### src/rtl/lsu_pkg.sv
// Shared types and helpers for the load/store initiator: FSM states, funct3
// encodings, misalignment detection and load-result extension.
package lsu_pkg;

    typedef enum logic [1:0] {
        S_IDLE = 2'd0,
        S_REQ  = 2'd1,
        S_RESP = 2'd2,
        S_DONE = 2'd3
    } lsu_state_e;

    localparam logic [2:0] F3_B  = 3'b000;
    localparam logic [2:0] F3_H  = 3'b001;
    localparam logic [2:0] F3_W  = 3'b010;
    localparam logic [2:0] F3_BU = 3'b100;
    localparam logic [2:0] F3_HU = 3'b101;

    function automatic logic misaligned(input logic [2:0] funct3, input logic [1:0] addr_lo);
        case (funct3[1:0])
            2'b01:   return addr_lo[0];
            2'b10:   return addr_lo != 2'b00;
            default: return 1'b0;
        endcase
    endfunction

    function automatic logic funct3_ok(input logic is_load, input logic [2:0] funct3);
        if (is_load)
            return funct3 inside {F3_B, F3_H, F3_W, F3_BU, F3_HU};
        return funct3 inside {F3_B, F3_H, F3_W};
    endfunction

    // word is already shifted so the addressed byte sits in bits [7:0]
    function automatic logic [31:0] extend(input logic [2:0] funct3, input logic [31:0] word);
        case (funct3)
            F3_B:    return {{24{word[7]}}, word[7:0]};
            F3_H:    return {{16{word[15]}}, word[15:0]};
            F3_W:    return word;
            F3_BU:   return {24'h0, word[7:0]};
            F3_HU:   return {16'h0, word[15:0]};
            default: return 32'h0;
        endcase
    endfunction

endpackage

### src/rtl/lsu_align.sv
// Byte-lane steering: store mask/data replication and load shift plus
// sign/zero extension.
module lsu_align
    import lsu_pkg::*;
(
    input  logic [2:0]  funct3,
    input  logic [1:0]  addr_lo,
    input  logic [31:0] wdata,
    input  logic [31:0] rdata,
    output logic [3:0]  wmask,
    output logic [31:0] wdata_lane,
    output logic [31:0] rdata_ext
);

    always_comb begin
        wmask      = 4'b0000;
        wdata_lane = wdata;
        case (funct3[1:0])
            2'b00: begin
                wmask      = 4'b0001 << addr_lo;
                wdata_lane = {4{wdata[7:0]}};
            end
            2'b01: begin
                wmask      = 4'b0011 << addr_lo;
                wdata_lane = {2{wdata[15:0]}};
            end
            2'b10:   wmask = 4'b1111;
            default: wmask = 4'b0000;
        endcase
    end

    assign rdata_ext = extend(funct3, rdata >> {addr_lo, 3'b000});

endmodule

### src/rtl/lsu_initiator.sv
// Load/store initiator: one execute-side access at a time onto a valid/ready
// memory bus. Define LSU_TIMEOUT_EN to add a response-wait timeout.
module lsu_initiator
    import lsu_pkg::*;
#(
    parameter int TIMEOUT_CYCLES = 256
) (
    input  logic        clock,
    input  logic        reset,
    input  logic        ex_valid,
    output logic        ex_ready,
    input  logic        ex_is_load,
    input  logic        ex_is_store,
    input  logic [2:0]  ex_funct3,
    input  logic [31:0] ex_addr,
    input  logic [31:0] ex_wdata,
    output logic        mem_req_valid,
    input  logic        mem_req_ready,
    output logic        mem_req_wen,
    output logic [31:0] mem_req_addr,
    output logic [3:0]  mem_req_wmask,
    output logic [31:0] mem_req_wdata,
    input  logic        mem_rsp_valid,
    output logic        mem_rsp_ready,
    input  logic [31:0] mem_rsp_rdata,
    input  logic        mem_rsp_err,
    output logic        wb_valid,
    input  logic        wb_ready,
    output logic [31:0] wb_rdata,
    output logic        wb_err
);

    if (TIMEOUT_CYCLES < 2) begin : g_timeout_check
        $error("TIMEOUT_CYCLES must be at least 2");
    end

    lsu_state_e  state;
    logic [2:0]  funct3_q;
    logic [1:0]  addr_lo_q;
    logic        is_load_q;
    logic [2:0]  al_funct3;
    logic [1:0]  al_addr_lo;
    logic [3:0]  al_wmask;
    logic [31:0] al_wdata;
    logic [31:0] al_rdata;
    logic        single_kind;
    logic        rsp_take;

    assign ex_ready    = (state == S_IDLE);
    assign single_kind = ex_is_load ^ ex_is_store;

    // Store lanes come from the live request in IDLE; load extension uses the captured access.
    assign al_funct3  = (state == S_IDLE) ? ex_funct3 : funct3_q;
    assign al_addr_lo = (state == S_IDLE) ? ex_addr[1:0] : addr_lo_q;

    lsu_align u_align (
        .funct3     (al_funct3),
        .addr_lo    (al_addr_lo),
        .wdata      (ex_wdata),
        .rdata      (mem_rsp_rdata),
        .wmask      (al_wmask),
        .wdata_lane (al_wdata),
        .rdata_ext  (al_rdata)
    );

`ifdef LSU_TIMEOUT_EN
    localparam int CNT_W = (TIMEOUT_CYCLES > 1) ? $clog2(TIMEOUT_CYCLES) : 1;
    logic [CNT_W-1:0] wait_cnt;
    logic             stale;
    logic             timed_out;

    assign rsp_take  = mem_rsp_valid && !stale;
    assign timed_out = (wait_cnt == CNT_W'(TIMEOUT_CYCLES - 1));
`else
    assign rsp_take  = mem_rsp_valid;
`endif

    always_ff @(posedge clock) begin
        if (!reset) begin
            state         <= S_IDLE;
            funct3_q      <= 3'b000;
            addr_lo_q     <= 2'b00;
            is_load_q     <= 1'b0;
            mem_req_valid <= 1'b0;
            mem_req_wen   <= 1'b0;
            mem_req_addr  <= 32'h0;
            mem_req_wmask <= 4'b0000;
            mem_req_wdata <= 32'h0;
            mem_rsp_ready <= 1'b0;
            wb_valid      <= 1'b0;
            wb_rdata      <= 32'h0;
            wb_err        <= 1'b0;
`ifdef LSU_TIMEOUT_EN
            wait_cnt      <= '0;
            stale         <= 1'b0;
`endif
        end else begin
`ifdef LSU_TIMEOUT_EN
            // A timed-out response may still arrive in any state; swallow it once.
            if (stale && mem_rsp_valid && mem_rsp_ready) begin
                stale <= 1'b0;
                if (state != S_RESP)
                    mem_rsp_ready <= 1'b0;
            end
`endif
            case (state)
                S_IDLE: begin
                    if (ex_valid) begin
                        funct3_q  <= ex_funct3;
                        addr_lo_q <= ex_addr[1:0];
                        is_load_q <= ex_is_load;
                        if (!single_kind || misaligned(ex_funct3, ex_addr[1:0])) begin
                            wb_valid <= 1'b1;
                            wb_err   <= 1'b1;
                            wb_rdata <= 32'h0;
                            state    <= S_DONE;
                        end else begin
                            mem_req_valid <= 1'b1;
                            mem_req_wen   <= ex_is_store;
                            mem_req_addr  <= {ex_addr[31:2], 2'b00};
                            mem_req_wmask <= ex_is_store ? al_wmask : 4'b0000;
                            mem_req_wdata <= ex_is_store ? al_wdata : 32'h0;
                            state         <= S_REQ;
                        end
                    end
                end
                S_REQ: begin
                    if (mem_req_ready) begin
                        mem_req_valid <= 1'b0;
                        mem_rsp_ready <= 1'b1;
`ifdef LSU_TIMEOUT_EN
                        wait_cnt      <= '0;
`endif
                        state         <= S_RESP;
                    end
                end
                S_RESP: begin
                    if (rsp_take) begin
                        mem_rsp_ready <= 1'b0;
                        wb_valid      <= 1'b1;
                        wb_err        <= mem_rsp_err | !funct3_ok(is_load_q, funct3_q);
                        wb_rdata      <= is_load_q ? al_rdata : 32'h0;
                        state         <= S_DONE;
                    end
`ifdef LSU_TIMEOUT_EN
                    else if (timed_out) begin
                        wb_valid <= 1'b1;
                        wb_err   <= 1'b1;
                        wb_rdata <= 32'h0;
                        stale    <= 1'b1;
                        state    <= S_DONE;
                    end else begin
                        wait_cnt <= wait_cnt + 1'b1;
                    end
`endif
                end
                S_DONE: begin
                    if (wb_ready) begin
                        wb_valid <= 1'b0;
                        wb_err   <= 1'b0;
                        wb_rdata <= 32'h0;
                        state    <= S_IDLE;
                    end
                end
                default: state <= S_IDLE;
            endcase
        end
    end

endmodule
### config.mk
export PLATFORM = ihp-sg13g2
export DESIGN_NAME = lsu_initiator
export DESIGN_NICKNAME = d
export VERILOG_FILES = /design/src/rtl/lsu_pkg.sv /design/src/rtl/lsu_align.sv /design/src/rtl/lsu_initiator.sv
export SDC_FILE = /design/constraint.sdc
export NUM_CORES = 1
export LEC_CHECK = 0
export ABC_AREA = 1
export BUFFER_PORTS_ARGS = -buffer_cell sg13g2_buf_2
export CAP_MARGIN = 20
export CORE_ASPECT_RATIO = 0.7
export CORE_MARGIN = 20
export CORE_UTILIZATION = 50
export CTS_CLUSTER_SIZE = 7
export DETAILED_ROUTE_END_ITERATION = 8
export PLACE_DENSITY_LB_ADDON = 0.12
export SLEW_MARGIN = 20
export SYNTH_ARGS = -nofsm -noshare
export SYNTH_HDL_FRONTEND = slang
export SYNTH_SLANG_ARGS = --single-unit
export TNS_END_PERCENT = 1
### constraint.sdc
create_clock -name clock -period 1.7 [get_ports clock]
set_input_delay 0.34 -clock clock [delete_from_list [all_inputs] [get_ports clock]]
set_output_delay 0.34 -clock clock [all_outputs]
set_load 0.01 [all_outputs]
Word level (Yosys, flattened, before mapping)
Cells that the tools add are included.
W data, S select, Z words.
{"block": "totals", "reg_bits": 111, "input_bits": 108, "output_inout_bits": 106, "word_cells": 105}
{"block": "op_classes", "n_eq_ne": 21, "shift": 3, "muxes": 46, "bitwise_logic": 3, "n_reduce_logical": 19}
{"cell": "$mux W32", "n": 6}
{"cell": "$pmux W32 S5", "n": 1}
{"cell": "$pmux W32 S3", "n": 1}
{"cell": "$pmux W32 S2", "n": 1}
{"cell": "$shr A32 B5 Y32", "n": 1}
{"cell": "$mux W1", "n": 22}
{"cell": "$eq A3 B3 Y1 const B", "n": 4}
{"cell": "$mux W2", "n": 6}
{"cell": "$pmux W4 S3", "n": 1}
{"cell": "$ne A2 B2 Y1 const B", "n": 5}
{"cell": "$eq A2 B2 Y1 const B", "n": 4}
{"cell": "$pmux W2 S4", "n": 1}
{"cell": "$reduce_and A4 Y1", "n": 2}
{"cell": "$eq A2 B1 Y1 const B", "n": 3}
{"cell": "$eq A3 B1 Y1 const B", "n": 2}
{"cell": "$eq A3 B2 Y1 const B", "n": 2}
{"cell": "$logic_not A3 Y1", "n": 2}
{"cell": "$pmux W1 S2", "n": 3}
{"cell": "$pmux W1 S3", "n": 2}
{"cell": "$reduce_and A3 Y1", "n": 2}
{"cell": "$reduce_bool A2 Y1", "n": 3}
{"cell": "$reduce_bool A3 Y1", "n": 2}
{"cell": "$reduce_and A5 Y1", "n": 1}
{"cell": "$reduce_bool A5 Y1", "n": 1}
{"cell": "12 further kinds", "n": 14}

Depth between registers and ports, before layout
Gate-level depths: netlist of run 1.
{"block": "logic_depth", "word_depth": 12, "depth_mapped": 13, "depth_no_buf": 11}

Cells and area by module
Synthesis of run 1 repeated with hierarchy kept, for this count alone.
{"block": "hier_totals", "cells_unflattened": 927, "hier_area_um2": 12780.6}
{"module": "lsu_initiator", "n_inst": 1, "cells_each": 663, "area_each_um2": 10441.9, "seq_area_each_um2": 5437.8}
{"module": "lsu_align", "n_inst": 1, "cells_each": 264, "area_each_um2": 2338.8, "seq_area_each_um2": 0.0}

Least setup slack after synthesis of run 1
No wires, ideal clock.
{"block": "synth_timing", "kind": "register -> register", "start": "register state[1]", "end": "register wb_rdata[16]", "arrival_ns": 1.195, "slack_ns": 0.379, "path_stages_with_launch": 13, "path_buffers": 4, "cell_sequence": "dfrbpq_1 nor2_2 buf_8 a21oi_2 buf_8 inv_4 buf_4 nor3_2 buf_8 nand2_2 nand3_1 nand2_2 a21oi_2"}
{"block": "synth_between", "elab_chain_len": 7}
{"element": "from (decl)", "line_no": "lsu_initiator.sv:37", "rtl": "lsu_state_e state;"}
{"element": "from (signal assigned)", "line_no": "lsu_initiator.sv:80", "rtl": "state <= S_IDLE;"}
{"element": "from (signal assigned)", "line_no": "lsu_initiator.sv:116", "rtl": "state <= S_DONE;"}
{"element": "from (signal assigned)", "line_no": "lsu_initiator.sv:123", "rtl": "state <= S_REQ;"}
{"element": "$logic_not A2 Y1 (*)"}
{"element": "net ex_ready", "line_no": "lsu_initiator.sv:11", "rtl": "output logic ex_ready,"}
{"element": "$mux W2 / $mux W3 (equally long branches)", "line_no": "lsu_initiator.sv:54, lsu_initiator.sv:53"}
{"element": "$shr A32 B5 Y32, or another cell as far along", "line_no": "lsu_align.sv:32", "rtl": "assign rdata_ext = extend(funct3, rdata >> {addr_lo, 3'b000});"}
{"element": "$pmux W32 S5", "line_no": "lsu_pkg.sv:34", "rtl": "case (funct3)"}
{"element": "$mux W32", "line_no": "lsu_initiator.sv:142", "rtl": "wb_rdata <= is_load_q ? al_rdata : 32'h0;"}
{"element": "$mux W32", "line_no": "lsu_initiator.sv:138", "rtl": "if (rsp_take) begin"}
{"element": "$pmux W32 S3", "line_no": "lsu_initiator.sv:106", "rtl": "case (state)"}
{"element": "to (signal assigned)", "line_no": "lsu_initiator.sv:142"}
{"element": "to (decl)", "line_no": "lsu_initiator.sv:29", "rtl": "output logic [31:0] wb_rdata,"}
The timed path passes the listed nets; every way through them passes the cells marked *. The select of a mux whose other input is x is not followed.
A chain may end at the register's enable or synchronous reset.

Worst setup path in the final report of run 1
{"block": "layout_timing", "start": "register state[0]", "end": "register wb_rdata[24]"}
{"block": "layout_between", "elab_chain_len": 7}
{"element": "$logic_not A2 Y1", "line_no": "lsu_initiator.sv:53, lsu_initiator.sv:54, lsu_initiator.sv:106"}
{"element": "$mux W2 / $mux W3 (equally long branches)", "line_no": "lsu_initiator.sv:54, lsu_initiator.sv:53"}
{"element": "$shr A32 B5 Y32, or another cell as far along", "line_no": "lsu_align.sv:32"}
{"element": "$pmux W32 S5", "line_no": "lsu_pkg.sv:34"}
{"element": "$mux W32", "line_no": "lsu_initiator.sv:142"}
{"element": "$mux W32", "line_no": "lsu_initiator.sv:138"}
{"element": "$pmux W32 S3", "line_no": "lsu_initiator.sv:106"}
Parallel ways exist; a longest one is shown, timed or not. The select of a mux whose other input is x is not followed.

==> impl_metrics.yaml, run 1 <==
cells_and_area:
  fin_area_um2: 14700
  fillers: 1107
  final_cell_mix: "219 x buf_2, 186 x nand2_1, 111 x dfrbpq_1, 111 x tiehi, 88 x a21oi_1"
  fin_nets: 1232
  layout-drive-gt1-share: 0.270
  n_antenna_cell: 0
  syn2layout_area_growth_pct: 32.8
  final_common_cell: "buf_2"
  fin_util: 0.685
pwr:
  powerDensity_nw_per_um2: 569
  intPower_uw: 6050
  ir_drop_mv: 26.6
  combPwrFrac: 0.275
  power_switching_uw: 2300
  p_leak_uw: 0.507
  pwr-share-seq: 0.467
  swShare: 0.275
  pwr-share-clk: 0.258
floorplan:
  start_util: 0.516
  dieArea_um2: 35800
  die_w_um: 218
  rows: 32
  taps: 0
  core_region_area_um2: 21400
  ios: 214
  die_h_um: 164
synth:
  synthCells: 749
  synth.yosys.seq_area_share: 0.492
  synth_warnings: 1
  synth-seq-cells: 111
  synth.distinct_cells: 29
  syn_area_um2: 11000
  syn_area_per_cell_um2: 14.8
  ys.flop_type: "dfrbpq_1"
route:
  drt-total-wl_um: 27200
  drt_iter0_markers: 264
  vias: 5861
  first_pass_iters: 5
  antenna_left: 0
  remaining_drc_errors: 0
  avgRoutedWirePerCell_um: 24.2
  vias_per_cell: 5.22
status:
  status: "finished, violations left"
  violations: "fanout limit"
clocking:
  htreeDepth: 4
  postCtsHoldBufs: 0
  cts_tree: "done"
  clk_path_buf_depth: 2
  numCtsBuffers: 17
  cts.clk_slew.worst_paths_ps: 30
  root_buffer: "buf_8"
  cts_sinks: 111
  insertion_delay_ps: 300
timing:
  fmax_mhz: 629
  fin_crit_sh: 0.935
  relSlewSlack: 0.889
  finClkSkew_ps: 11.7
  finalSetupViolations: 0
  fin_crit_ps: 1590
  drv_fanout: 1
  slew_viol_final: 0
  tightest_slew_ps: 278
  setup_ws_ps: 110
  hold_violations: 0
  rsz0062_at_grt: "true"
min_path:
  hp-class: "input port to flop"
worst_setup_path:
  crit_required_ps: 1870
  path_class: "flop to flop"
  crit_path_start_kind: "flop"
  arrival_ps: 1760
  end_kind: "flop"
  rrSetupSlack_ps: 110
  crit_fanout: 8
global_routing:
  grt_usage: 0.102
  grt_max_degree: 17
  antenna_found_initial: 0
  grt_pass1_wl_um: 41500
  first_global_vias: 6302
  gr-total-overflow: 0
place:
  placed_cell_area_um2: 13900
  dp_slack_ps: 75.3
  hpwl_um: 22500
  io_buffers: 211
  place.gp.congestion: 0.591
job:
  cap_violations: 0
==> final cells by class <==
| cell class | instances | area, um^2 | area share |
|---|---|---|---|
| clock inverters | 1 | 5.44 | 0.000371 |
| multi-input cells | 522 | 4640 | 0.316 |
| repair buffers | 295 | 2630 | 0.180 |
| flip-flops and latches | 111 | 5440 | 0.371 |
| inverters | 64 | 385 | 0.0262 |
| clock buffers | 17 | 749 | 0.0511 |
| tie cells | 113 | 820 | 0.0559 |
==> metrics by stage <==
stage,hold WS [ps],instances,setup TNS [ps],power (uW)
2_1_floorplan,269,860,0,5540
3_3_place_gp,288,1102,0,6150
3_5_place_dp,286,1103,0,6160
4_1_cts,176,1121,0,8330
5_1_grt,178,1123,-28.1,8750
6_report,206,1123,0,8350
==> kinds of logic after synthesis <==
logic type,after synthesis,share of synthesized area
compound gates,201,0.177
xor+xnor,2,0.00263
buf+inv,114,0.0864
flops,111,0.492
mux,8,0.0131
other cells,2,0.00131
simple gates,311,0.227
==> synthesized netlist by cell type, drive strengths merged (8+ instances only) <==
library cell,count,area share
o21ai,74,0.061
buf,50,0.052
a22oi,16,0.016
nand2,214,0.15
a21oi,101,0.089
inv,64,0.035
nand3,38,0.031
nand2b,18,0.016
mux2,8,0.013
nor2,38,0.027
dfrbpq,111,0.49
a21o,9,0.010
==> state kept, by name, summed over array words and instances (netlist names) <==
register,count
state,2
mem_req_wdata,32
mem_req_addr,30
is_load_q,1
addr_lo_q,2
wb_valid,1
wb_err,1
mem_rsp_ready,1
wb_rdata,32
mem_req_valid,1
mem_req_wmask,4
funct3_q,3
mem_req_wen,1
==> routing by layer <==
layer,track usage,up-vias,share of wire,wire (um)
Metal2,0.229,2604,0.48,13100
Metal5,0,-,0,0
Metal1,-,3161,-,-
Metal3,0.183,96,0.50,13600
Metal4,0.000636,0,0.019,507
==> final timing paths <==
check                       startpoint                             to  depth (start not counted)
max reg2reg      state[0]$_SDFFE_PN0P_      wb_rdata[24]$_SDFFE_PN0P_                         10
min reg2reg  addr_lo_q[1]$_SDFFE_PN0P_      addr_lo_q[1]$_SDFFE_PN0P_                          2
min                        ex_addr[31]  mem_req_addr[31]$_SDFFE_PN0P_                          3
max              state[0]$_SDFFE_PN0P_      wb_rdata[24]$_SDFFE_PN0P_                         10
==> power groups by stage <==
stage                     logic, uW  clock network [uW]  registers (uW)
after floorplan                1580                   0            3950
after global placement         2220                   0            3930
after detailed placement       2230                   0            3930
after CTS                      2250                2190            3900
after global routing           2580                2260            3910
final                          2290                2150            3900
==> critical path: stages (launching register included) <==
cell and delay (ps):
dfrbpq_1 250, nor2_2 110, buf_1 110, o21ai_1 220, nand2_2 110, nor3_2 150, buf_4 180, nand2b_1 90
nand3_1 60, nand2_1 100, a21oi_1 90
==> what timing repair did <==
action	CTS	global route
setup buffers	0	2
setup endpoints to repair	0	19
endpoints found under the hold margin	0	0
gates resized for setup	0	4
No activity file was read; power rests on OpenSTA's default activity.
==> run 2, diff against run 1 <==
--- a/config.mk
+++ b/config.mk
@@ -8,9 +8,11 @@
 export ABC_AREA = 1
 export BUFFER_PORTS_ARGS = -buffer_cell sg13g2_buf_2
 export CAP_MARGIN = 20
+export CELL_PAD_IN_SITES_DETAIL_PLACEMENT = 0
+export CELL_PAD_IN_SITES_GLOBAL_PLACEMENT = 1
 export CORE_ASPECT_RATIO = 0.7
 export CORE_MARGIN = 20
-export CORE_UTILIZATION = 50
+export CORE_UTILIZATION = 40
 export CTS_CLUSTER_SIZE = 7
 export DETAILED_ROUTE_END_ITERATION = 8
 export PLACE_DENSITY_LB_ADDON = 0.12
==> constraint.sdc (replaced) <==
create_clock -name clock -period 1.7 [get_ports clock]
set_input_delay 0.34 -clock clock [delete_from_list [all_inputs] [get_ports clock]]
set_output_delay 0.34 -clock clock [all_outputs]
set_load 0.1 [all_outputs]
==> run 2 against run 1 <==
- the run still ends with fanout limit unresolved
- cell count increased by 0.27%
- sequential cell count did not move
- register-to-register slack hardly changed
- sequential share of layout area up 0.054 points
- clock skew decreased by 0.54 ps
- via count fell by 2.2%
- highest routed layer unchanged
==> impl_metrics.yaml, run 2 (same netlist as run 1, synthesis figures left out) <==
place:
  dp_cells: 1107
  place.gp.congestion: 0.581
  io_buffers: 211
  hpwl_um: 24400
status:
  status: "finished, violations left"
  violations: "fanout limit"
worst_setup_path:
  reg2reg_to: "wb_rdata[28]$_SDFFE_PN0P_"
  crit_chain: "nor2_2, buf_8, nand2_1, o21ai_1, buf_2, nand2_2, nor3_2, buf_1, nand2b_1, nand3_1, nand2_1, a21oi_1"
  crit_cells: 12
  end_kind: "flop"
  reg2regPathDepth: 12
  cpPeakStageDelay_ps: 230
  crit_fanout: 8
  path_buf_inv: 3
  arrival_ps: 1760
  startpoint: "state[0]$_SDFFE_PN0P_"
  reg2reg_from: "state[0]$_SDFFE_PN0P_"
  worstSetupEndpoint: "wb_rdata[28]$_SDFFE_PN0P_"
  rrSetupSlack_ps: 110
  path_class: "flop to flop"
  cp_common_cell: "nand2_1"
  cp_top_family: "simple AND/OR/NAND/NOR gates"
  crit_slowest_cell: "dfrbpq_1"
  crit_required_ps: 1870
  crit_path_start_kind: "flop"
floorplan:
  die_w_um: 239
  dieArea_um2: 42700
  die_h_um: 179
  rows: 36
  ios: 214
  start_util: 0.410
  core_region_area_um2: 27000
  taps: 0
clocking:
  numCtsBuffers: 17
  cts_tree: "done"
  htreeDepth: 4
  root_buffer: "buf_8"
  clk_path_buf_depth: 2
  insertion_delay_ps: 300
  cts_sinks: 111
  cts.clk_slew.worst_paths_ps: 30
cells_and_area:
  fillers: 1607
  layout.cells.non_filler: 1126
  fin_nets: 1235
  reg_top3: "mem_req_wdata: 32 flops, wb_rdata: 32 flops, mem_req_addr: 30 flops"
  syn2layout_area_growth_pct: 32.7
  final_cell_mix: "220 x buf_2, 186 x nand2_1, 111 x tiehi"
  n_antenna_cell: 0
  multi_input_area_um2: 4640
  layout-drive-gt1-share: 0.269
  final_common_cell: "buf_2"
  seqCellArea_um2: 5440
timing:
  finalSetupViolations: 0
  tightest_slew_ps: 264
  slew_viol_final: 0
  finClkSkew_ps: 11.2
  rsz0062_at_grt: "false"
  fin_crit_ps: 1590
  hold_violations: 0
  fin_crit_sh: 0.936
  relSlewSlack: 0.895
  setup_tns_ps: 0
  drv_fanout: 1
  fmax_mhz: 628
route:
  vias: 5731
  remaining_drc_errors: 0
  dr_wl_metal4_um: 346
  vias_per_cell: 5.09
  metal3WireLength_um: 14300
  drt_iter0_markers: 169
  avgRoutedWirePerCell_um: 25.7
  drt-total-wl_um: 29000
  metal2_length_um: 14300
  first_pass_iters: 4
  antenna_left: 0
job:
  cap_violations: 0
pwr:
  powerDensity_nw_per_um2: 612
  p_leak_uw: 0.839
  power_switching_uw: 2910
  intPower_uw: 6070
  swShare: 0.324
  combPwrFrac: 0.322
  ir_drop_mv: 20.7
  pwr-share-seq: 0.435
  pwr-share-clk: 0.243
global_routing:
  gr-total-overflow: 0
  antenna_found_initial: 0
  grt_pass1_wl_um: 43200
  grt_usage: 0.0899
  first_global_vias: 6232
  grt_max_degree: 17
min_path:
  hp-class: "input port to flop"
-- run 2: cell count changes in the layout (fill, tap and decap cells not counted) --
cell / before / now
buf_2: 219 / 220
dfrbpq_1: 111 / 110
buf_1: 69 / 73
buf_8: 6 / 3
dfrbpq_2: 0 / 1
buf_4: 2 / 3
-- run 2: timing repair --
| action | CTS | global route |
|---|---|---|
| resized for setup | 0 | 4 |
| endpoints found under the setup margin | 0 | 35 |
| setup buffers | 0 | 1 |
| hold buffers | 0 | 0 |
-- run 2: worst min-delay path: stages --
cell	delay [ps]
buf_2	60
inv_1	30
a21oi_1	50
-- run 2: worst min-delay path by stage --
stage | startpoint | end | slack (ps) | depth (start not counted)
floorplan | addr_lo_q[1]$_SDFFE_PN0P_ | addr_lo_q[1]$_SDFFE_PN0P_ | 270 | 2
global placement | mem_rsp_ready$_SDFFE_PN0P_ | mem_rsp_ready$_SDFFE_PN0P_ | 290 | 2
detailed placement | addr_lo_q[1]$_SDFFE_PN0P_ | addr_lo_q[1]$_SDFFE_PN0P_ | 290 | 2
CTS | ex_addr[30] | mem_req_addr[30]$_SDFFE_PN0P_ | 160 | 3
global route | ex_addr[12] | mem_req_addr[12]$_SDFFE_PN0P_ | 180 | 3
finish | ex_addr[30] | mem_req_addr[30]$_SDFFE_PN0P_ | 200 | 3
-- run 2: metrics by stage --
stage	total power [uW]	cell area, um^2	hold slack, ps	setup WS [ps]	util
2_1_floorplan	6090	11900	269	335	-
4_1_cts	9010	14600	162	84.4	0.543
3_3_place_gp	6790	13900	288	-27.3	0.515
3_5_place_dp	6800	13900	292	-41.4	0.515
5_1_grt	9430	14700	180	1.58	0.543
6_report	8980	14700	204	108	0.543
-- run 2: metal layers --
metal   up-vias  share of wire  GRT usage
Metal1     3167              -          -
Metal2     2515           0.49      0.203
Metal3       49           0.49      0.161
Metal4        0          0.012          0
Metal5        -              0          0
-- run 2: final cells by class --
cell class,count,share of cell area
Sequential cell,111,0.371
Multi-Input combinational cell,522,0.317
Timing Repair Buffer,298,0.178
Tie cell,113,0.0559
Clock buffer,17,0.0511
Inverter,64,0.0262
Clock inverter,1,0.000371
-- run 2: power by group through the flow --
| stage | registers (uW) | clock network (uW) | logic, uW |
|---|---|---|---|
| floorplan | 4460 | 0 | 1630 |
| global placement | 3930 | 0 | 2860 |
| detailed placement | 3930 | 0 | 2860 |
| CTS | 3900 | 2240 | 2870 |
| global route | 3910 | 2330 | 3190 |
| finish | 3900 | 2180 | 2890 |
==> run 3, diff against run 2 <==
==> constraint.sdc (replaced) <==
create_clock -name clock -period 1.5 [get_ports clock]
set_input_delay 0.3 -clock clock [delete_from_list [all_inputs] [get_ports clock]]
set_output_delay 0.3 -clock clock [all_outputs]
set_load 0.1 [all_outputs]
==> run 3 against run 2 <==
- the flow still finishes with violations (fanout limit)
- combinational power grew 25%
- utilization is 2.0 points higher
- cell count grew 2.9%
- clock-buffer cell count unchanged
- sequential share of layout area fell by 1.3 points
- register-to-register slack barely moved
==> impl_metrics.yaml, run 3 (same netlist as run 1, synthesis figures left out) <==
timing:
  fmax_mhz: 721
  finalSetupViolations: 0
  finClkSkew_ps: 4.90
  hold_violations: 0
  fin_crit_ps: 1390
  drv_fanout: 1
  slew_viol_final: 0
  tightest_slew_ps: 293
  relSlewSlack: 0.883
  fin_crit_sh: 0.925
  hold_ws_ps: 164
place:
  placed_cell_area_um2: 14300
  hpwl_um: 24700
  io_buffers: 211
  place.gp.congestion: 0.573
cells_and_area:
  fin_area_um2: 15200
  reg_top3: "mem_req_wdata: 32 flops, wb_rdata: 32 flops, mem_req_addr: 30 flops"
  n_antenna_cell: 0
  fillers: 1567
  fin_nets: 1268
  syn2layout_area_growth_pct: 37.5
  fin_util: 0.563
  layout-drive-gt1-share: 0.296
  final_common_cell: "buf_2"
  final_cell_mix: "238 x buf_2, 181 x nand2_1, 111 x tiehi"
route:
  avgRoutedWirePerCell_um: 25.2
  vias_per_cell: 5.09
  drt_iter0_markers: 190
  drt-total-wl_um: 29200
  vias: 5899
  antenna_left: 0
  first_pass_iters: 4
  remaining_drc_errors: 0
worst_setup_path:
  arrival_ps: 1550
  crit_slowest_cell: "dfrbpq_2"
  cp_common_cell: "nand2_1"
  crit_fanout: 8
  path_buf_inv: 4
  path_class: "flop to flop"
  crit_required_ps: 1660
  crit_path_start_kind: "flop"
  end_kind: "flop"
  cp_top_family: "buffers and inverters"
  crit_chain: "nor2_2, buf_8, nor2_1, a21oi_2, buf_8, buf_1, buf_1, nand3_1, o21ai_1, nand2_1, nand2_1, nand2_1, a21oi_1"
  cpPeakStageDelay_ps: 200
global_routing:
  first_global_vias: 6391
  busiest_layer: "Metal2"
  grt_max_degree: 17
  grtUsagemetal3: 0.159
  use_metal2: 0.206
  grt_pass1_wl_um: 43500
  antenna_found_initial: 0
  grt_use_metal4: 0
  grt_usage: 0.0901
  gr-total-overflow: 0
floorplan:
  rows: 36
  dieArea_um2: 42700
  taps: 0
  die_h_um: 179
  start_util: 0.410
  core_region_area_um2: 27000
  die_w_um: 239
  ios: 214
clocking:
  clk_path_buf_depth: 2
  numCtsBuffers: 17
  cts.clk_slew.worst_paths_ps: 30
  root_buffer: "buf_8"
  cts_tree: "done"
  htreeDepth: 4
  insertion_delay_ps: 300
  cts_sinks: 111
  postCtsHoldBufs: 0
status:
  violations: "fanout limit"
  status: "finished, violations left"
min_path:
  hp-class: "input port to flop"
pwr:
  powerDensity_nw_per_um2: 692
  p_leak_uw: 0.819
  ir_drop_mv: 19.0
job:
  cap_violations: 0
[run 3: path summary, 6_finish.rpt]
path | startpoint | end | slack, ps | cells past startpoint
max reg2reg | state[1]$_SDFFE_PN0P_ | wb_rdata[8]$_SDFFE_PN0P_ | 110 | 13
min | ex_addr[14] | mem_req_addr[14]$_SDFFE_PN0P_ | 160 | 3
min reg2reg | addr_lo_q[1]$_SDFFE_PN0P_ | addr_lo_q[1]$_SDFFE_PN0P_ | 290 | 2
max | state[1]$_SDFFE_PN0P_ | wb_rdata[8]$_SDFFE_PN0P_ | 110 | 13
[run 3: metrics by stage]
| stage | std cells | worst slack, ps | total power, uW | TNS, ps |
|---|---|---|---|---|
| 3_3_place_gp | 1130 | -49.0 | 7890 | -338 |
| 6_report | 1159 | 113 | 10500 | 0 |
| 3_5_place_dp | 1130 | -65.3 | 7890 | -464 |
| 2_1_floorplan | 860 | 135 | 6910 | 0 |
| 5_1_grt | 1159 | -0.224 | 11000 | -0.224 |
| 4_1_cts | 1149 | 38.6 | 10400 | 0 |
[run 3: metal layers]
| layer | part of all wire | wire [um] |
|---|---|---|
| Metal5 | 0 | 0 |
| Metal4 | 0.0084 | 246 |
| Metal3 | 0.49 | 14300 |
| Metal2 | 0.50 | 14700 |
[run 3: layout make-up]
cell class                 count  area, um^2  area share
sequential                   111        5440       0.358
multi-input combinational    522        4660       0.307
timing repair buffer         331        3130       0.206
tie                          113         820      0.0540
clock buffer                  17         749      0.0493
inverter                      64         385      0.0253
clock inverter                 1        5.44    0.000358
[run 3: report_power, final]
part	switching (uW)	total (uW)	internal, uW
sequential	87.8	4420	4330
clock	871	2470	1600
combinational	2400	3620	1220
total	3360	10500	7150
[run 3: worst register-to-register path, stage delays in order (launching register included)]
cell	delay, ps
dfrbpq_2	200
nor2_2	90
buf_8	100
nor2_1	40
a21oi_2	70
buf_8	100
buf_1	70
buf_1	170
nand3_1	120
o21ai_1	60
nand2_1	70
nand2_1	40
nand2_1	60
a21oi_1	80
[run 3: repair_timing]
item | CTS | global route
setup buffers | 1 | 10
resized for setup | 1 | 13
pin swaps | 1 | 4
endpoints found under the hold margin | 0 | 0
endpoints found under the setup margin | 4 | 45
